This run uses the ASAP7 PDK with modified .lib files. The gates' delay, capacitance and power values were changed, so the results differ from those of the original ASAP7. The other PDK files (.lef, .gds, wire RC) are unchanged.

## src/rtl/regfile_wb_arbiter.sv

```systemverilog
// regfile_wb_arbiter: shares the register file's single write port between the
// single-cycle core writeback path and a long-latency unit whose results come
// back out of band. A small FIFO buffers the long-latency results. A busy
// scoreboard marks destinations that have a result in flight, for hazard
// detection in decode.
//
// Ports:
//   clk, rst                    clock, asynchronous active-high reset
//   core_wen/waddr/wdata        core writeback request
//   issue_valid, issue_rd       long-latency op issued; marks rd busy
//   lu_valid/ready/waddr/wdata  long-latency result handshake
//   rs1, rs2, rd, hazard        decode hazard query against the busy bits
//   stall_req                   core must not write back this cycle
//   regWrite/writeReg/writeData register file write port
//   proto_err                   sticky protocol-violation flag
module regfile_wb_arbiter #(
  parameter int unsigned NREGS        = 32,
  parameter int unsigned XLEN         = 32,
  parameter int unsigned FIFO_DEPTH   = 2,
  parameter int unsigned STARVE_LIMIT = 4
) (
  input  logic            clk,
  input  logic            rst,
  input  logic            core_wen,
  input  logic [4:0]      core_waddr,
  input  logic [XLEN-1:0] core_wdata,
  input  logic            issue_valid,
  input  logic [4:0]      issue_rd,
  input  logic            lu_valid,
  output logic            lu_ready,
  input  logic [4:0]      lu_waddr,
  input  logic [XLEN-1:0] lu_wdata,
  input  logic [4:0]      rs1,
  input  logic [4:0]      rs2,
  input  logic [4:0]      rd,
  output logic            hazard,
  output logic            stall_req,
  output logic            regWrite,
  output logic [4:0]      writeReg,
  output logic [XLEN-1:0] writeData,
  output logic            proto_err
);

  localparam int unsigned PW = (FIFO_DEPTH > 1) ? $clog2(FIFO_DEPTH) : 1;
  localparam int unsigned CW = $clog2(FIFO_DEPTH + 1);
  localparam int unsigned SW = $clog2(STARVE_LIMIT + 1);
  localparam logic [CW-1:0] FullCnt   = CW'(FIFO_DEPTH);
  localparam logic [SW-1:0] StarveMax = SW'(STARVE_LIMIT);

  logic [4:0]      mem_addr_q [FIFO_DEPTH];
  logic [4:0]      mem_addr_d [FIFO_DEPTH];
  logic [XLEN-1:0] mem_data_q [FIFO_DEPTH];
  logic [XLEN-1:0] mem_data_d [FIFO_DEPTH];
  logic [PW-1:0]   rd_ptr_q, rd_ptr_d, wr_ptr_q, wr_ptr_d;
  logic [CW-1:0]   cnt_q, cnt_d;
  logic [SW-1:0]   starve_q, starve_d;
  logic [NREGS-1:0] busy_q, busy_d;
  logic            proto_err_q, proto_err_d;

  logic            core_eff, fifo_empty, fifo_full;
  logic            grant_fifo, grant_core, push, lu_accept;
  logic [4:0]      head_addr;
  logic [XLEN-1:0] head_data;

  always_comb begin
    core_eff   = core_wen && (core_waddr != 5'd0);
    fifo_empty = (cnt_q == '0);
    fifo_full  = (cnt_q == FullCnt);
    stall_req  = (starve_q == StarveMax);
    head_addr  = mem_addr_q[rd_ptr_q];
    head_data  = mem_data_q[rd_ptr_q];
    // Under stall the head drains unconditionally and any core write is lost.
    grant_fifo = !rst && !fifo_empty && (stall_req || !core_eff);
    grant_core = !rst && core_eff && !stall_req;
    lu_ready   = !rst && !fifo_full;
    lu_accept  = lu_valid && lu_ready;
    push       = lu_accept && (lu_waddr != 5'd0);
    hazard     = busy_q[rs1] | busy_q[rs2] | busy_q[rd];
    proto_err  = proto_err_q;
  end

  always_comb begin
    regWrite  = 1'b0;
    writeReg  = 5'd0;
    writeData = '0;
    if (grant_core) begin
      regWrite  = 1'b1;
      writeReg  = core_waddr;
      writeData = core_wdata;
    end else if (grant_fifo) begin
      regWrite  = 1'b1;
      writeReg  = head_addr;
      writeData = head_data;
    end
  end

  always_comb begin
    mem_addr_d = mem_addr_q;
    mem_data_d = mem_data_q;
    rd_ptr_d   = rd_ptr_q;
    wr_ptr_d   = wr_ptr_q;
    cnt_d      = cnt_q;
    if (push) begin
      mem_addr_d[wr_ptr_q] = lu_waddr;
      mem_data_d[wr_ptr_q] = lu_wdata;
      wr_ptr_d             = wr_ptr_q + PW'(1);
    end
    if (grant_fifo) begin
      rd_ptr_d = rd_ptr_q + PW'(1);
    end
    unique case ({push, grant_fifo})
      2'b10:   cnt_d = cnt_q + CW'(1);
      2'b01:   cnt_d = cnt_q - CW'(1);
      default: cnt_d = cnt_q;
    endcase

    if (fifo_empty || grant_fifo) begin
      starve_d = '0;
    end else if (starve_q != StarveMax) begin
      starve_d = starve_q + SW'(1);
    end else begin
      starve_d = starve_q;
    end

    // Clear first so a same-cycle issue to the drained register stays busy.
    busy_d = busy_q;
    if (grant_fifo) begin
      busy_d[head_addr] = 1'b0;
    end
    if (issue_valid && (issue_rd != 5'd0)) begin
      busy_d[issue_rd] = 1'b1;
    end

    proto_err_d = proto_err_q;
    if ((issue_valid && busy_q[issue_rd]) ||
        (core_eff && busy_q[core_waddr]) ||
        (push && !busy_q[lu_waddr]) ||
        (core_eff && stall_req)) begin
      proto_err_d = 1'b1;
    end
  end

  always_ff @(posedge clk or posedge rst) begin
    if (rst) begin
      mem_addr_q  <= '{default: '0};
      mem_data_q  <= '{default: '0};
      rd_ptr_q    <= '0;
      wr_ptr_q    <= '0;
      cnt_q       <= '0;
      starve_q    <= '0;
      busy_q      <= '0;
      proto_err_q <= 1'b0;
    end else begin
      mem_addr_q  <= mem_addr_d;
      mem_data_q  <= mem_data_d;
      rd_ptr_q    <= rd_ptr_d;
      wr_ptr_q    <= wr_ptr_d;
      cnt_q       <= cnt_d;
      starve_q    <= starve_d;
      busy_q      <= busy_d;
      proto_err_q <= proto_err_d;
    end
  end

endmodule
```

## config.mk

```make
export PLATFORM = asap7
export DESIGN_NAME = regfile_wb_arbiter
export DESIGN_NICKNAME = d
export VERILOG_FILES = /design/src/rtl/regfile_wb_arbiter.sv
export SDC_FILE = /design/constraint.sdc
export NUM_CORES = 1
export LEC_CHECK = 0
export ABC_AREA = 0
export BUFFER_PORTS_ARGS = -buffer_cell BUFx2_ASAP7_75t_R
export CAP_MARGIN = 25
export CORE_MARGIN = 0.75
export CORE_UTILIZATION = 53
export CORNER = WC
export DETAILED_ROUTE_END_ITERATION = 8
export GPL_TIMING_DRIVEN = 1
export PLACE_DENSITY = 0.79
export RECOVER_POWER = 25
export SYNTH_ARGS = -nofsm -noshare
export SYNTH_HDL_FRONTEND = slang
export SYNTH_SLANG_ARGS = --single-unit
export WC_NLDM_LIB_FILES = /design/modified/asap7sc7p5t_AO_RVT_SS_nldm_211120.lib /design/modified/asap7sc7p5t_INVBUF_RVT_SS_nldm_220122.lib /design/modified/asap7sc7p5t_OA_RVT_SS_nldm_211120.lib /design/modified/asap7sc7p5t_SIMPLE_RVT_SS_nldm_211120.lib /design/modified/asap7sc7p5t_SEQ_RVT_SS_nldm_220123.lib
```

## constraint.sdc

```tcl
# times in ps, capacitances in fF
create_clock -name clk -period 780 [get_ports clk]
set_input_delay 156 -clock clk [delete_from_list [all_inputs] [get_ports clk]]
set_output_delay 156 -clock clk [all_outputs]
set_load 3 [all_outputs]
```

## asap7_excerpts/config.mk

```make
# From asap7/config.mk (excerpt)
# The design's config.mk overrides what is set with ?=.
export DONT_USE_CELLS          = *x1p*_ASAP7* *xp*_ASAP7*
export DONT_USE_CELLS          += SDF* ICG*
export IO_PLACER_H             ?= M4
export IO_PLACER_V             ?= M5
export MIN_ROUTING_LAYER       ?= M2
export MIN_CLK_ROUTING_LAYER   ?= M4
export MAX_ROUTING_LAYER       ?= M7
```

## asap7_excerpts/tech.lef

```lef
# From asap7/lef/asap7_tech_1x_201209.lef (excerpt)
LAYER M1
  TYPE ROUTING ;
  DIRECTION VERTICAL ;
  PITCH 0.036 ;
  WIDTH 0.018 ;
END M1
LAYER M2
  TYPE ROUTING ;
  DIRECTION HORIZONTAL ;
  WIDTH 0.018 ;
  PITCH 0.045 0.036 ;
END M2
LAYER M3
  TYPE ROUTING ;
  DIRECTION VERTICAL ;
  PITCH 0.036 ;
  WIDTH 0.018 ;
END M3
LAYER M4
  TYPE ROUTING ;
  DIRECTION HORIZONTAL ;
  PITCH 0.048 ;
  WIDTH 0.024 ;
END M4
LAYER M5
  TYPE ROUTING ;
  DIRECTION VERTICAL ;
  PITCH 0.048 ;
  WIDTH 0.024 ;
END M5
LAYER M6
  TYPE ROUTING ;
  DIRECTION HORIZONTAL ;
  PITCH 0.064 ;
  WIDTH 0.032 ;
END M6
LAYER M7
  TYPE ROUTING ;
  DIRECTION VERTICAL ;
  PITCH 0.064 ;
  WIDTH 0.032 ;
  TYPE ROUTING ;
  DIRECTION VERTICAL ;
END M7
# From asap7/lef/asap7sc7p5t_28_R_1x_220121a.lef (excerpt)
SITE asap7sc7p5t
  CLASS CORE ;
  SIZE 0.054 BY 0.270 ;
END asap7sc7p5t
```

## asap7_excerpts/setRC.tcl

```tcl
# From asap7/setRC.tcl (excerpt)
# Resistance in kohm and capacitance in fF, per um of wire. Final timing uses extracted values instead.
set_layer_rc -layer M2 -resistance 4.62311E-02 -capacitance 1.84542E-01
set_layer_rc -layer M3 -resistance 3.63251E-02 -capacitance 1.53955E-01
set_layer_rc -layer M4 -resistance 2.03083E-02 -capacitance 1.89434E-01
set_layer_rc -layer M5 -resistance 1.93005E-02 -capacitance 1.71593E-01
set_layer_rc -layer M6 -resistance 1.18619E-02 -capacitance 1.76146E-01
set_layer_rc -layer M7 -resistance 1.25311E-02 -capacitance 1.47030E-01
set_wire_rc -signal -resistance 3.23151E-02 -capacitance 1.73323E-01
set_wire_rc -clock -resistance 5.13971E-02 -capacitance 1.44549E-01
```

## asap7_excerpts/modified/cells.lib

```liberty
/* Modified .lib (not the original ASAP7 values) */
/* Excerpt of the modified library that the flow read. It holds, for a selection of cell families,
   the type with the most total area after synthesis (run 1). It also covers part of the worst setup
   path after synthesis (run 1). Some of that path's arcs have their delay table, with only the
   index points near the path's slews and loads. Of an arc's conditions, only those that set its
   delay on the path are kept. The other tables are samples, cut to their first index points. All
   files have the units and conditions of the first. Other cells, attributes and tables are omitted.
   */
/* /design/modified/asap7sc7p5t_AO_RVT_SS_nldm_211120.lib (modified) */
library (asap7sc7p5t_AO_RVT_SS_nldm_211120) {
  delay_model : table_lookup;
  capacitive_load_unit (1,ff);
  leakage_power_unit : "1pW";
  time_unit : "1ps";
  voltage_unit : "1V";
  nom_voltage : 0.63;
  lu_table_template (delay_template_7x7_x1) {
    variable_1 : input_net_transition;
    variable_2 : total_output_net_capacitance;
  }
  cell (AO32x1_ASAP7_75t_R) {
    area : 0.11664;
    pin (Y) {
      direction : output;
      function : "(A1 * A2 * A3) + (B1 * B2)";
      max_capacitance : 46.08;
      timing () {
        related_pin : "B1";
        timing_sense : positive_unate;
        timing_type : combinational;
        when : "(A1 * A2 * !A3 * B2)";
        cell_rise (delay_template_7x7_x1) {
          index_1 ("10, 20, 40");
          index_2 ("0.72, 1.44, 2.88");
          values ( \
            "32.3983, 38.2601, 48.0726", \
            "35.4515, 41.1999, 51.0304", \
            "41.4676, 47.2086, 57.0392" \
          );
        }
      }
    }
    pin (A1) {
      direction : input;
      capacitance : 0.448299;
      rise_capacitance : 0.445542;
      fall_capacitance : 0.448299;
    }
    pin (A2) {
      direction : input;
      capacitance : 0.36754;
      rise_capacitance : 0.36754;
      fall_capacitance : 0.364965;
    }
    pin (A3) {
      direction : input;
      capacitance : 0.413908;
      rise_capacitance : 0.413908;
      fall_capacitance : 0.410241;
    }
    pin (B1) {
      direction : input;
      capacitance : 0.398776;
      rise_capacitance : 0.398776;
      fall_capacitance : 0.398551;
    }
    pin (B2) {
      direction : input;
      capacitance : 0.35817;
      rise_capacitance : 0.35817;
      fall_capacitance : 0.354148;
    }
  }
  cell (AOI21x1_ASAP7_75t_R) {
    area : 0.11664;
    leakage_power () {
      value : 1664.07;
    }
    pin (Y) {
      direction : output;
      function : "(!A1 * !B) + (!A2 * !B)";
      max_capacitance : 23.04;
    }
    pin (A1) {
      direction : input;
      capacitance : 0.988272;
      rise_capacitance : 0.979978;
      fall_capacitance : 0.988272;
    }
    pin (A2) {
      direction : input;
      capacitance : 0.849938;
      rise_capacitance : 0.849938;
      fall_capacitance : 0.847779;
    }
    pin (B) {
      direction : input;
      capacitance : 1.0237;
      rise_capacitance : 1.0237;
      fall_capacitance : 1.02167;
    }
  }
}
/* /design/modified/asap7sc7p5t_INVBUF_RVT_SS_nldm_220122.lib (modified) */
library (asap7sc7p5t_INVBUF_RVT_SS_nldm_211120) {
  lu_table_template (delay_template_7x7_x1) {
    variable_1 : input_net_transition;
    variable_2 : total_output_net_capacitance;
  }
  cell (BUFx2_ASAP7_75t_R) {
    area : 0.0729;
    leakage_power () {
      value : 2923.15;
    }
    pin (Y) {
      direction : output;
      function : "A";
      max_capacitance : 92.16;
      timing () {
        related_pin : "A";
        timing_sense : positive_unate;
        timing_type : combinational;
        cell_rise (delay_template_7x7_x1) {
          index_1 ("5, 10, 20, 40");
          index_2 ("2.88, 5.76, 11.52");
          values ( \
            "23.4668, 31.0987, 45.8574", \
            "24.9842, 32.5376, 47.3609", \
            "27.7846, 35.4235, 50.1887", \
            "33.1768, 40.8228, 55.5217" \
          );
        }
      }
    }
    pin (A) {
      direction : input;
      capacitance : 0.471045;
      rise_capacitance : 0.471045;
      fall_capacitance : 0.470929;
    }
  }
  cell (INVx1_ASAP7_75t_R) {
    area : 0.04374;
    leakage_power () {
      value : 1138.52;
    }
    pin (Y) {
      direction : output;
      function : "!A";
      max_capacitance : 46.08;
      timing () {
        related_pin : "A";
        timing_sense : negative_unate;
        timing_type : combinational;
        cell_rise (delay_template_7x7_x1) {
          index_1 ("5, 10");
          index_2 ("23.04, 46.08");
          values ( \
            "85.5182, 167.898", \
            "86.5038, 168.895" \
          );
        }
      }
    }
    pin (A) {
      direction : input;
      capacitance : 0.694519;
      rise_capacitance : 0.694519;
      fall_capacitance : 0.693734;
    }
  }
}
/* /design/modified/asap7sc7p5t_OA_RVT_SS_nldm_211120.lib (modified) */
library (asap7sc7p5t_OA_RVT_SS_nldm_211120) {
  lu_table_template (delay_template_7x7_x1) {
    variable_1 : input_net_transition;
    variable_2 : total_output_net_capacitance;
  }
  power_lut_template (power_template_7x7_x1) {
    variable_1 : input_transition_time;
    variable_2 : total_output_net_capacitance;
  }
  cell (OA211x2_ASAP7_75t_R) {
    area : 0.11664;
    leakage_power () {
      value : 2110.04;
    }
    pin (Y) {
      direction : output;
      function : "(A1 * B * C) + (A2 * B * C)";
      max_capacitance : 92.16;
      timing () {
        related_pin : "A1";
        timing_sense : positive_unate;
        timing_type : combinational;
        cell_rise (delay_template_7x7_x1) {
          index_1 ("5, 10, 20");
          index_2 ("1.44, 2.88, 5.76");
          values ( \
            "30.2671, 35.4867, 44.2239", \
            "31.3771, 36.5839, 45.3317", \
            "33.7462, 38.9682, 47.7006" \
          );
        }
      }
      internal_power () {
        related_pin : "C";
        when : "(!A1 * A2 * B)";
        rise_power (power_template_7x7_x1) {
          index_1 ("5, 10, 20");
          index_2 ("1.44, 2.88, 5.76");
          values ( \
            "0.165835, 0.17018, 0.176359", \
            "0.165055, 0.169413, 0.17565", \
            "0.163682, 0.168386, 0.174535" \
          );
        }
      }
    }
    pin (A1) {
      direction : input;
      capacitance : 0.438942;
      rise_capacitance : 0.436552;
      fall_capacitance : 0.438942;
    }
    pin (A2) {
      direction : input;
      capacitance : 0.466961;
      rise_capacitance : 0.466961;
      fall_capacitance : 0.466524;
    }
    pin (B) {
      direction : input;
      capacitance : 0.353994;
      rise_capacitance : 0.353994;
      fall_capacitance : 0.349137;
    }
    pin (C) {
      direction : input;
      capacitance : 0.363901;
      rise_capacitance : 0.363901;
      fall_capacitance : 0.357221;
    }
  }
}
/* /design/modified/asap7sc7p5t_SIMPLE_RVT_SS_nldm_211120.lib (modified) */
library (asap7sc7p5t_SIMPLE_RVT_SS_nldm_211120) {
  lu_table_template (delay_template_7x7_x1) {
    variable_1 : input_net_transition;
    variable_2 : total_output_net_capacitance;
  }
  power_lut_template (power_template_7x7_x1) {
    variable_1 : input_transition_time;
    variable_2 : total_output_net_capacitance;
  }
  cell (AND3x1_ASAP7_75t_R) {
    area : 0.08748;
    leakage_power () {
      value : 1251.47;
    }
    pin (Y) {
      direction : output;
      function : "(A * B * C)";
      max_capacitance : 46.08;
      timing () {
        related_pin : "A";
        timing_sense : positive_unate;
        timing_type : combinational;
        cell_rise (delay_template_7x7_x1) {
          index_1 ("160, 320");
          index_2 ("0.72, 1.44");
          values ( \
            "54.5755, 59.8177", \
            "70.7266, 76.4416" \
          );
        }
      }
    }
    pin (A) {
      direction : input;
      capacitance : 0.477341;
      rise_capacitance : 0.47593;
      fall_capacitance : 0.477341;
    }
    pin (B) {
      direction : input;
      capacitance : 0.444686;
      rise_capacitance : 0.444686;
      fall_capacitance : 0.436726;
    }
    pin (C) {
      direction : input;
      capacitance : 0.443998;
      rise_capacitance : 0.443998;
      fall_capacitance : 0.434501;
    }
  }
  cell (NAND2x1_ASAP7_75t_R) {
    area : 0.08748;
    leakage_power () {
      value : 1234.08;
    }
    pin (Y) {
      direction : output;
      function : "(!A) + (!B)";
      max_capacitance : 46.08;
      timing () {
        related_pin : "A";
        timing_sense : negative_unate;
        timing_type : combinational;
        cell_rise (delay_template_7x7_x1) {
          index_1 ("5, 10, 20");
          index_2 ("0.72, 1.44");
          values ( \
            "14.3414, 18.8888", \
            "15.9167, 20.5032", \
            "19.3061, 23.8648" \
          );
        }
      }
      internal_power () {
        related_pin : "B";
        rise_power (power_template_7x7_x1) {
          index_1 ("5, 10, 20");
          index_2 ("0.72, 1.44, 2.88");
          values ( \
            "0.184252, 0.190016, 0.194208", \
            "0.176685, 0.183901, 0.188899", \
            "0.170809, 0.174702, 0.181988" \
          );
        }
      }
    }
    pin (A) {
      direction : input;
      capacitance : 1.04514;
      rise_capacitance : 1.04514;
      fall_capacitance : 1.00843;
    }
    pin (B) {
      direction : input;
      capacitance : 1.04462;
      rise_capacitance : 1.04452;
      fall_capacitance : 1.04462;
    }
  }
  cell (NOR2x1_ASAP7_75t_R) {
    area : 0.08748;
    leakage_power () {
      value : 1541.88;
    }
    pin (Y) {
      direction : output;
      function : "(!A * !B)";
      max_capacitance : 46.08;
      timing () {
        related_pin : "A";
        timing_sense : negative_unate;
        timing_type : combinational;
        cell_rise (delay_template_7x7_x1) {
          index_1 ("5, 10, 20");
          index_2 ("0.72, 1.44, 2.88");
          values ( \
            "10.3191, 13.7602, 20.5672", \
            "11.5268, 14.9934, 21.8284", \
            "13.6176, 17.1101, 23.9867" \
          );
        }
      }
    }
    pin (A) {
      direction : input;
      capacitance : 0.921401;
      rise_capacitance : 0.89483;
      fall_capacitance : 0.921401;
    }
    pin (B) {
      direction : input;
      capacitance : 0.936541;
      rise_capacitance : 0.936541;
      fall_capacitance : 0.934852;
    }
  }
  cell (OR3x1_ASAP7_75t_R) {
    area : 0.08748;
    leakage_power () {
      value : 1718.49;
    }
    pin (Y) {
      direction : output;
      function : "(A) + (B) + (C)";
      max_capacitance : 46.08;
      timing () {
        related_pin : "A";
        timing_sense : positive_unate;
        timing_type : combinational;
        cell_rise (delay_template_7x7_x1) {
          index_1 ("5, 10");
          index_2 ("0.72, 1.44, 2.88");
          values ( \
            "15.9782, 20.026, 27.7825", \
            "17.4267, 21.4944, 29.2875" \
          );
        }
      }
    }
    pin (A) {
      direction : input;
      capacitance : 0.549179;
      rise_capacitance : 0.549179;
      fall_capacitance : 0.548439;
    }
    pin (B) {
      direction : input;
      capacitance : 0.510903;
      rise_capacitance : 0.504309;
      fall_capacitance : 0.510903;
    }
    pin (C) {
      direction : input;
      capacitance : 0.511424;
      rise_capacitance : 0.50249;
      fall_capacitance : 0.511424;
    }
  }
  cell (TIEHIx1_ASAP7_75t_R) {
    area : 0.04374;
    leakage_power () {
      value : 1.35422;
    }
    pin (H) {
      direction : output;
      function : "1";
    }
  }
  cell (XNOR2x2_ASAP7_75t_R) {
    area : 0.16038;
    leakage_power () {
      value : 3181.56;
    }
    pin (Y) {
      direction : output;
      function : "(A * B) + (!A * !B)";
      max_capacitance : 92.16;
      timing () {
        related_pin : "A";
        timing_sense : positive_unate;
        timing_type : combinational;
        when : "B";
        cell_rise (delay_template_7x7_x1) {
          index_1 ("5, 10");
          index_2 ("1.44, 2.88");
          values ( \
            "21.9136, 25.9578", \
            "22.823, 26.8686" \
          );
        }
      }
    }
    pin (A) {
      direction : input;
      capacitance : 0.893169;
      rise_capacitance : 0.892363;
      fall_capacitance : 0.893169;
    }
    pin (B) {
      direction : input;
      capacitance : 0.850203;
      rise_capacitance : 0.850203;
      fall_capacitance : 0.765912;
    }
  }
}
/* /design/modified/asap7sc7p5t_SEQ_RVT_SS_nldm_220123.lib (modified) */
library (asap7sc7p5t_SEQ_RVT_SS_nldm_220123) {
  lu_table_template (delay_template_7x7) {
    variable_1 : input_net_transition;
    variable_2 : total_output_net_capacitance;
  }
  power_lut_template (passive_power_template_7x1) {
    variable_1 : input_transition_time;
  }
  cell (DFFASRHQNx1_ASAP7_75t_R) {
    area : 0.37908;
    leakage_power () {
      value : 5686.23;
    }
    pin (QN) {
      direction : output;
      function : "IQN";
      max_capacitance : 46.08;
      timing () {
        related_pin : "CLK";
        timing_sense : non_unate;
        timing_type : rising_edge;
        cell_rise (delay_template_7x7) {
          index_1 ("5, 10, 20");
          index_2 ("0.72, 1.44, 2.88");
          values ( \
            "64.0994, 71.0106, 82.4707", \
            "65.6651, 72.5888, 84.0456", \
            "68.8257, 75.756, 87.2143" \
          );
        }
      }
    }
    pin (CLK) {
      direction : input;
      capacitance : 0.364545;
      rise_capacitance : 0.364545;
      fall_capacitance : 0.364053;
      internal_power () {
        when : "(!D * !RESETN * !SETN * !QN)";
        rise_power (passive_power_template_7x1) {
          index_1 ("5, 10, 20");
          values ( \
            "0.199532, 0.198054, 0.195714" \
          );
        }
      }
    }
    pin (D) {
      direction : input;
      capacitance : 0.443361;
      rise_capacitance : 0.443361;
      fall_capacitance : 0.438222;
    }
    pin (RESETN) {
      direction : input;
      capacitance : 0.591381;
      rise_capacitance : 0.591381;
      fall_capacitance : 0.588895;
    }
    pin (SETN) {
      direction : input;
      capacitance : 0.862184;
      rise_capacitance : 0.862184;
      fall_capacitance : 0.861756;
    }
    ff (IQN,IQNN) {
      clear : "!SETN";
      clocked_on : "CLK";
      next_state : "!D";
      preset : "!RESETN";
    }
  }
}
```

# results with the modified .lib
# Cells and area after synthesis (run 1), for the excerpt's cell types
# synth_cell_usage
cell	count	total_area_um2
DFFASRHQNx1	114	43.215
NAND2x1	232	20.295
OA211x2	89	10.381
BUFx2	96	6.998
AOI21x1	37	4.316
AO32x1	36	4.199
INVx1	62	2.712
OR3x1	31	2.712
AND3x1	25	2.187
XNOR2x2	4	0.642
NOR2x1	7	0.612
TIEHIx1	1	0.044
other types (22)	227	23.138
total	961	121.451

# Worst setup path after synthesis (run 1), arc by arc
# OpenSTA, ideal clock, no wires.
# synth_launch
path_kind	input -> output
port_arrival_ps	156.0
# synth_arcs
cell	arc	edge_in_out	input_slew_ps	load_fF	cell_delay_ps
INVx1	A -> Y	fall -> rise	0.0	68.41	246.7
AND3x1	A -> Y	rise -> rise	542.1	0.94	95.1
BUFx2	A -> Y	rise -> rise	31.1	4.13	34.1
BUFx2	A -> Y	rise -> rise	27.9	3.99	32.8
AO32x1	B1 -> Y	rise -> rise	27.0	0.47	35.6
BUFx2	A -> Y	rise -> rise	17.3	3.00	27.3
# synth_path_end
arrival_ps	627.7
t_required_ps	624.0
slack_ps	-3.7

# results with the modified .lib
==> results of run 1 <==
worst max-delay path, stage by stage:
cell	delay, ps
BUFx2	82
NAND2x1	26
OA211x2	50
OR3x1	37
AND3x1	21
OR3x1	36
OA21x2	21
OR5x1	52
BUFx2	30
flip-flops by register name (all words and copies together), names as in the netlist:
register,count
cnt_q,2
mem_data_q,64
starve_q,3
wr_ptr_q,1
mem_addr_q,10
rd_ptr_q,1
busy_q,32
proto_err,1
synth_stat cells (2+ instances only):
| library cell | n | area, um2 |
|---|---|---|
| AO22x1 | 6 | 0.787 |
| OAI21x1 | 3 | 0.350 |
| OA21x2 | 96 | 9.80 |
| OR2x2 | 4 | 0.350 |
| AO21x1 | 39 | 3.41 |
| AND2x2 | 20 | 1.75 |
| AND3x1 | 25 | 2.19 |
| AO21x2 | 3 | 0.306 |
| INVx1 | 62 | 2.71 |
| BUFx3 | 18 | 1.57 |
| AND4x1 | 9 | 0.919 |
| BUFx2 | 96 | 7.00 |
| OA211x2 | 89 | 10.4 |
| OR3x1 | 31 | 2.71 |
| OR5x1 | 3 | 0.350 |
| BUFx6f | 3 | 0.437 |
| NAND2x1 | 232 | 20.3 |
| OR4x1 | 7 | 0.714 |
| NOR2x1 | 7 | 0.612 |
| AOI211x1 | 2 | 0.350 |
| DFFASRHQNx1 | 114 | 43.2 |
| AO32x1 | 36 | 4.20 |
| AND2x4 | 4 | 0.583 |
| AOI21x1 | 37 | 4.32 |
| XNOR2x2 | 4 | 0.642 |
| NAND3x1 | 3 | 0.481 |
layout by cell type, fill, tap and decap left out, types with 20 or more instances in the layout:
cell | synthesis | routed
OR3x1 | 31 | 31
AO32x1 | 36 | 36
DFFASRHQNx1 | 114 | 114
TIEHIx1 | 1 | 114
AND2x2 | 20 | 20
AOI21x1 | 37 | 37
OA211x2 | 89 | 89
AO21x1 | 39 | 39
BUFx2 | 96 | 141
AND3x1 | 25 | 25
NAND2x1 | 232 | 232
INVx1 | 62 | 61
OA21x2 | 96 | 96
final timing paths:
kind	startpoint	endpoint	slack (ps)	cells past startpoint
max	rs1[0]	hazard	109	9
min	mem_addr_q[6]$_DFFE_PP0P_	mem_addr_q[6]$_DFFE_PP0P_	85	2
max reg2reg	cnt_q[1]$_DFFE_PP0P_	mem_addr_q[4]$_DFFE_PP0P_	345	5
min reg2reg	mem_addr_q[6]$_DFFE_PP0P_	mem_addr_q[6]$_DFFE_PP0P_	85	2
max in group asynchronous	rst	mem_addr_q[2]$_DFFE_PP0P_	379	3
min in group asynchronous	rst	starve_q[2]$_DFFE_PP0P_	124	2
through the flow:
step                      cell area (um2)  setup WS, ps
after floorplan                       126           148
after detailed placement              132           115
final                                 137           109
after global placement                132           117
after CTS                             137           114
after global routing                  137          97.7
logic make-up after synthesis:
logic type      after synthesis  share of synthesized area
compound gates              315                      0.284
flops                       114                      0.356
other cells                   1                   0.000360
simple gates                346                      0.256
buf+inv                     180                     0.0975
xor+xnor                      5                    0.00660
per-layer routing:
| metal | share of wire | routed length (um) | GRT usage | vias up |
|---|---|---|---|---|
| M7 | 0 | 0 | 0 | - |
| M6 | 0 | 0 | 0 | 0 |
| M5 | 0.042 | 120 | 0.0387 | 0 |
| M4 | 0.12 | 347 | 0.0366 | 129 |
| M3 | 0.49 | 1410 | 0.247 | 815 |
| M2 | 0.35 | 995 | 0.286 | 5213 |
| M1 | - | - | - | 3522 |
cell type report:
class	instances	area, um2
fill	1209	87.9
multi-input combinational	666	66.4
sequential	114	43.2
timing repair buffer	150	11.1
tie	114	4.99
clock buffer	18	3.81
tap	110	3.21
inverter	62	2.73
clock inverter	14	1.25
report_power, final:
part	total, uW	internal, uW	switching [uW]
logic	408	226	182
clock network	189	127	62.0
registers	306	220	85.6
total	904	573	330
==> run metrics, run 1 <==
vias in the first global route 8607; num rows 55; syn avg cell area 0.126 um2; DRC 0; Synth Instances roughly 960; port bufs 140; CP required ~620 ps; fraction of layout cells with a size suffix above 1 0.358; prevailing post-synth register cell DFFASRHQNx1; die span in y 16.6 um; Core ar. around 220 um2; critical path capture point type primary output; fraction of registers with async set/reset 1.00; Max FO, Critical Path 32; starting density of the core 0.541; initial detailed-routing violation count approximately 250; synthesized area 121 um2; via/cell ratio 7.76; post_cts resized 0; CTS tree done; Worst Hold Class reg -> reg; final worst-path cycle share 0.860; worst skew pair latency ~95 ps; WP data arrival slightly above 500 ps; first-pass GRT wire length 4410 um; outcome complete, but fails checks; setup violation total in the final timing report 0; dpl cells 1216; total track usage 0.124; final hold vios 0; setup TNS 0 ps; PwrDens 6620 mW/mm2; final WL 2870 um; Hold Buf Count CTS 0; via count just under 10000; f_max 1490 MHz; ANT cells 0; H-tree depth 4; Leak Pwr 1.56 uW; buffer count from post-CTS setup fixing 0; Setup crit start kind input port; final hold slack 85.3 ps; GPL Wtd Cong 0.578; Finished Layout Cells about 1200; RSZ-0062 raised after global routing no; Layout Nets 1224; Overflow after GRT 0; failing checks slew limit; #FFs+latches synth 114; post-layout util 0.609; CTS Root Cell BUFx4; Tightest Pin Transition between 300 and 400 ps; Die Wd around 17 um; clock slew at reported path FFs 17 ps; Syn-to-layout area delta 12.5%; Tot Pwr 904 uW; DRT antenna net count 0; Slew Viols, Final 81; DRT Pass-1 Iters 6; DR WL/cell 2.30 um; Max IR drop VDD 2.77 mV; Slew HR -0.246; Ports 141; total CTS buffers 17; CTS max path bufs 2; largest net degree at the start of global routing 81; Seq/Total Area, Yosys 0.356; die footprint 277 um2; Synth warnings 1; fin crit period 671 ps; Post-Route Skew 10.2 ps; hpwl dp slightly above 2000 um; Worst Setup Path Type in -> out; MaxCap Viol Count 0; Sink Count 114; Synth cell types 34
Note: power is estimated with default switching activity, not from simulation.
==> run 2, diff against run 1 <==
--- a/config.mk
+++ b/config.mk
@@ -5,15 +5,15 @@
 export SDC_FILE = /design/constraint.sdc
 export NUM_CORES = 1
 export LEC_CHECK = 0
-export ABC_AREA = 0
+export ABC_AREA = 1
 export BUFFER_PORTS_ARGS = -buffer_cell BUFx2_ASAP7_75t_R
 export CAP_MARGIN = 25
 export CORE_MARGIN = 0.75
-export CORE_UTILIZATION = 53
+export CORE_UTILIZATION = 54
 export CORNER = WC
 export DETAILED_ROUTE_END_ITERATION = 8
 export GPL_TIMING_DRIVEN = 1
-export PLACE_DENSITY = 0.79
+export PLACE_DENSITY = 0.8
 export RECOVER_POWER = 25
 export SYNTH_ARGS = -nofsm -noshare
 export SYNTH_HDL_FRONTEND = slang
# results with the modified .lib
==> run 2 against run 1 <==
- the run still ends with slew limit unresolved
- sequential power shrank 8.5%
- power grew 7.5%
- cell count grew 17%
- synthesized cell count grew 17%
- worst hold slack lost 9.7 ps
- design area grew 12%
- critical path type unchanged
- largest cell class unchanged
- highest routed layer unchanged
==> run metrics, run 2 <==
outcome complete, but fails checks; failing checks slew limit; final WL 3070 um; Finished Cell Area between 150 and 200 um2; switch share 0.366; Tightest Pin Transition 474 ps; WL M2 1060 um; R2R depth 5; setup violation total in the final timing report 0; most numerous cell in the Yosys netlist NOR2x1; Cell Int Power 615 uW; die span in y 17.2 um; WP data arrival 506 ps; M3 Resource Use GR 0.253; fin crit period 662 ps; M3 Wirelength 1550 um; Max FO, Critical Path 45; MaxCap Viol Count 0; Worst Hold Class reg -> reg; power share of the combinational group 0.480; crit path max-delay cell type AO22x1; Setup crit start kind input port; fraction of registers with async set/reset 1.00; prevailing post-synth register cell DFFASRHQNx1; Synth cell types 31; NetSw 356 uW; RSZ-0062 raised after global routing no; crit path cell chain BUFx2, INVx1, AND3x1, AOI21x1, AND3x1, BUFx3, AO22x1, BUFx2; commonest non-fill, non-tap cell in the layout NOR2x1; most flop-heavy register mem_data_q; f_max 1510 MHz; final hold vios 0; synthesized area 134 um2; Synth warnings 1; M4 usage 0.0334; Worst Setup Path Type in -> out; fraction of layout cells with a size suffix above 1 0.254; Slew Viols, Final 103; H-tree depth 4; largest net degree at the start of global routing approximately 100; worst skew pair latency 93 ps; post-layout util 0.621; Sink Count 114; PwrDens roughly 6400 mW/mm2; CTS max path bufs 2; M4 wire length 350 um; Finished Layout Cells ~1500; post_cts resized 0; via count 10500; Multi-input gate area 77.0 um2; Slew HR -0.480; Tot Pwr 972 uW; Hold Path Stages 1; Top Registers mem_data_q (64), busy_q (32), mem_addr_q (10); DRT antenna net count 0; buffer count from post-CTS setup fixing 0; GPL Wtd Cong 0.609; Overflow after GRT 0; Layout Nets 1428; Max IR drop VDD between 2 and 3 mV; dpl cells about 1400; num rows 58; #FFs+latches synth 114; DRT Pass-1 Iters 5; Commonest cells post-synth NOR2x1, INVx1, DFFASRHQNx1; CP required 624 ps; initial detailed-routing violation count 213; DRC 0; area post-placement approximately 150 um2; top area cells in the synthesized netlist DFFASRHQNx1, NOR2x1, OAI21x1; r2r setup slk 336 ps; via/cell ratio 7.17; Fill cells approximately 1300; total track usage 0.125; most frequent cells in the layout NOR2x1, INVx1, BUFx2; Most Crowded Layer GR M2; part of the power in registers 0.288; Die Wd 17.2 um; Leak Pwr 1.77 uW; die footprint around 300 um2; port bufs 140; top-area cell type share of the netlist area 0.323; Hold Buf Count CTS 0; syn avg cell area 0.119 um2; Synth Instances 1125; global routing usage on M2 0.289; max FFs per register 64; Ports around 140; CTS Root Cell BUFx4; setup TNS 0 ps; DR WL/cell 2.11 um; first-pass GRT wire length 4800 um; Seq/Total Area, Yosys 0.323; total CTS buffers 17; hpwl dp 2220 um; Syn-to-layout area delta 14.2%; Core ar. 246 um2; starting density of the core 0.544; CTS tree done; clock slew at reported path FFs 16 ps; Reg area 43.2 um2; Post-Route Skew ~7.3 ps; ANT cells 0; final worst-path cycle share 0.849; crit-path max cell delay 65 ps; critical path capture point type primary output; clock share of power 0.232; leading area contributor after synthesis DFFASRHQNx1; vias in the first global route 9550
[run 2: final timing paths]
kind | end | start
worst max register to register | mem_data_q[37]$_DFFE_PP0P_ | cnt_q[0]$_DFFE_PP0P_
worst max-delay path | writeReg[3] | core_waddr[0]
worst min-delay path | busy_q[1]$_DFF_PP0_ | busy_q[1]$_DFF_PP0_
min in group asynchronous | mem_addr_q[3]$_DFFE_PP0P_ | rst
worst min register to register | busy_q[1]$_DFF_PP0_ | busy_q[1]$_DFF_PP0_
max in group asynchronous | busy_q[24]$_DFF_PP0_ | rst
[run 2: final cells by class]
class | count | area share
Multi-Input combinational cell | 767 | 0.504
Sequential cell | 114 | 0.283
Timing Repair Buffer | 147 | 0.0714
Inverter | 168 | 0.0484
Clock buffer | 21 | 0.0335
Tie cell | 114 | 0.0326
Tap cell | 116 | 0.0221
Clock inverter | 11 | 0.00553
[run 2: power groups by stage]
stage               logic, uW  clock network [uW]  registers [uW]
finish                    467                 226             280
global route              488                 231             283
CTS                       465                 226             278
detailed placement        462                   0             279
global placement          459                   0             278
floorplan                 417                   0             260
[run 2: per-stage QoR]
stage,setup slack [ps],hold WS [ps]
6_report,118,75.6
5_1_grt,104,78.8
4_1_cts,133,76.4
3_5_place_dp,133,76.3
3_3_place_gp,140,75.9
2_1_floorplan,161,71.9
[run 2: kinds of logic after synthesis]
| group | count (synthesis) | share of synthesized area |
|---|---|---|
| AOI/OAI and AO/OA | 397 | 0.323 |
| and+or+nand+nor | 364 | 0.245 |
| buffers and inverters | 243 | 0.101 |
| DFF | 114 | 0.323 |
| xor gates and xnor gates | 6 | 0.00740 |
| other | 1 | 0.000327 |
[run 2: critical path, delay by kind of cell]
family,cells,cell delay [ps]
buffers and inverters,4,168
AND/OR/NAND/NOR,2,60
AO/OA/AOI/OAI,2,94
[run 2: routing by layer]
metal	vias up	part of all wire
M7	-	0
M6	0	0
M5	0	0.036
M4	113	0.11
M3	792	0.50
M2	5601	0.34
M1	3955	-
==> run 3, diff against run 2 <==
==> constraint.sdc (replaced) <==
# times in ps, capacitances in fF
create_clock -name clk -period 571 [get_ports clk]
set_input_delay 114.2 -clock clk [delete_from_list [all_inputs] [get_ports clk]]
set_output_delay 114.2 -clock clk [all_outputs]
set_load 3 [all_outputs]
# results with the modified .lib
==> run 3 against run 2 <==
- the run still ends with slew limit unresolved
- via count fell by 0.43%
- clock power increased by 7%
- register-to-register slack got worse by 170 ps
- worst hold slack lost 24 ps
- largest power group unchanged
- setup slack worse by 92 ps
- design area increased by 0.20%
- non-clock buffer count rose by 16
- clock-buffer cell count is 4 lower
==> run metrics, run 3 (synthesis gave the netlist of run 2 again) <==
CP bufs+invs 3; largest net degree at the start of global routing 98; DR WL/cell between 2 and 2.5 um; fin crit period ~550 ps; R2R depth 6; WP data arrival ~430 ps; DRT Pass-1 Iters 6; Hold EP mem_data_q[19]$_DFFE_PP0P_; Ports 141; initial detailed-routing violation count 187; Setup crit start kind flip-flop; crit path cell chain NAND2x1, NOR2x1, INVx1, AND3x1, BUFx10, AO22x1, BUFx2; CTS max path bufs 2; outcome complete, but fails checks; Die Wd 17.2 um; critical path capture point type primary output; port bufs 140; Post-Route Skew ~7.3 ps; die span in y approximately 17 um; total CTS buffers 17; Worst Hold Class in -> reg; Layout Nets 1444; Slew HR -0.432; final hold vios 0; Overflow after GRT 0; Syn-to-layout area delta 14.4%; Core ar. 246 um2; most flop-heavy register mem_data_q; ANT cells 0; Leak Pwr 1.78 uW; final WL 3040 um; DRT antenna net count 0; setup TNS 0 ps; via/cell ratio 7.07; setup violation total in the final timing report 0; final worst-path cycle share 0.955; Hold Buf Count CTS 0; CP required 457 ps; CTS tree done; Sink Count 114; worst skew pair latency 93 ps; r2r setup slk 170 ps; crit-path max cell delay 88 ps; commonest non-fill, non-tap cell in the layout NOR2x1; failing checks slew limit; Fill cells 1349; clock slew at reported path FFs 19 ps; num rows a little under 60; MaxCap Viol Count 0; max FFs per register 64; first-pass GRT wire length 4840 um; starting density of the core 0.544; Max FO, Critical Path 42; H-tree depth 4; CTS Root Cell BUFx4; Top Registers mem_data_q (64), busy_q (32), mem_addr_q (10); final hold slack 51.8 ps; die footprint roughly 300 um2; R2R Path Start cnt_q[0]$_DFFE_PP0P_; GPL Wtd Cong slightly below 0.6; Worst Hold Launch lu_wdata[19]; Slew Viols, Final between 90 and 100; reg2reg end mem_data_q[34]$_DFFE_PP0P_; crit path max-delay cell type DFFASRHQNx1; hpwl dp 2260 um; f_max 1830 MHz; Worst Setup Path Type reg -> out; via count roughly 10000; fraction of layout cells with a size suffix above 1 0.263; vias in the first global route 9794; Max IR drop VDD 3.24 mV; total track usage 0.126; Hold Path Stages 2; DRC 0; most frequent cells in the layout NOR2x1, INVx1, BUFx2; Critical path origin starve_q[0]$_DFFE_PP0P_; RSZ-0062 raised after global routing no; Tightest Pin Transition 458 ps; Top delay family on crit path simple AND/OR/NAND/NOR gates; PwrDens 8290 mW/mm2
## run 3: cell count changes in the layout (fill, tap and decap cells not counted), moves of 2 or more
cell	before	now
BUFx3	4	18
INVx3	0	2
INVx2	8	5
BUFx24	4	0
INVx5	0	3
## run 3: through the flow
| stage | total power [uW] | utilization | std cells | instance area, um2 | setup slack (ps) |
|---|---|---|---|---|---|
| 2_1_floorplan | 924 | - | 1238 | 139 | 35.8 |
| 3_3_place_gp | 1010 | 0.602 | 1438 | 148 | 60.5 |
| 3_5_place_dp | 1020 | 0.602 | 1438 | 148 | 50.8 |
| 4_1_cts | 1260 | 0.621 | 1470 | 153 | 14.1 |
| 5_1_grt | 1310 | 0.623 | 1474 | 153 | 4.33 |
| 6_report | 1270 | 0.623 | 1474 | 153 | 25.6 |
## run 3: layer usage
| layer | GRT usage | up-vias | routed length (um) |
|---|---|---|---|
| M7 | 0 | - | 0 |
| M6 | 0 | 0 | 0 |
| M5 | 0.0427 | 0 | 133 |
| M4 | 0.0340 | 115 | 353 |
| M3 | 0.252 | 760 | 1500 |
| M2 | 0.287 | 5553 | 1050 |
| M1 | - | 3988 | - |
## run 3: how the worst max path moves through the flow
stage / slack (ps) / endpoint / cells past startpoint
finish: 26 / writeData[21] / 7
global route: 4 / writeData[24] / 8
CTS: 14 / writeData[1] / 7
detailed placement: 51 / writeData[13] / 9
global placement: 60 / writeData[10] / 9
floorplan: 36 / writeData[11] / 6
## run 3: layout make-up
class,instances,area [um2],share of cell area
sequential,114,43.2,0.282
timing repair buffer,163,12.5,0.0815
multi-input combinational,767,77.0,0.503
inverter,168,7.41,0.0483
tie,114,4.99,0.0325
clock inverter,15,1.33,0.00866
tap,116,3.38,0.0221
clock buffer,17,3.37,0.0220
## run 3: report_power, final
group | internal, uW | switching, uW
clock network | 154 | 85.9
logic | 331 | 315
registers | 291 | 90.2
## run 3: repair_timing
| item | CTS | global route |
|---|---|---|
| endpoints found under the setup margin | 0 | 25 |
| setup buffers | 0 | 4 |
| resized for setup | 0 | 1 |
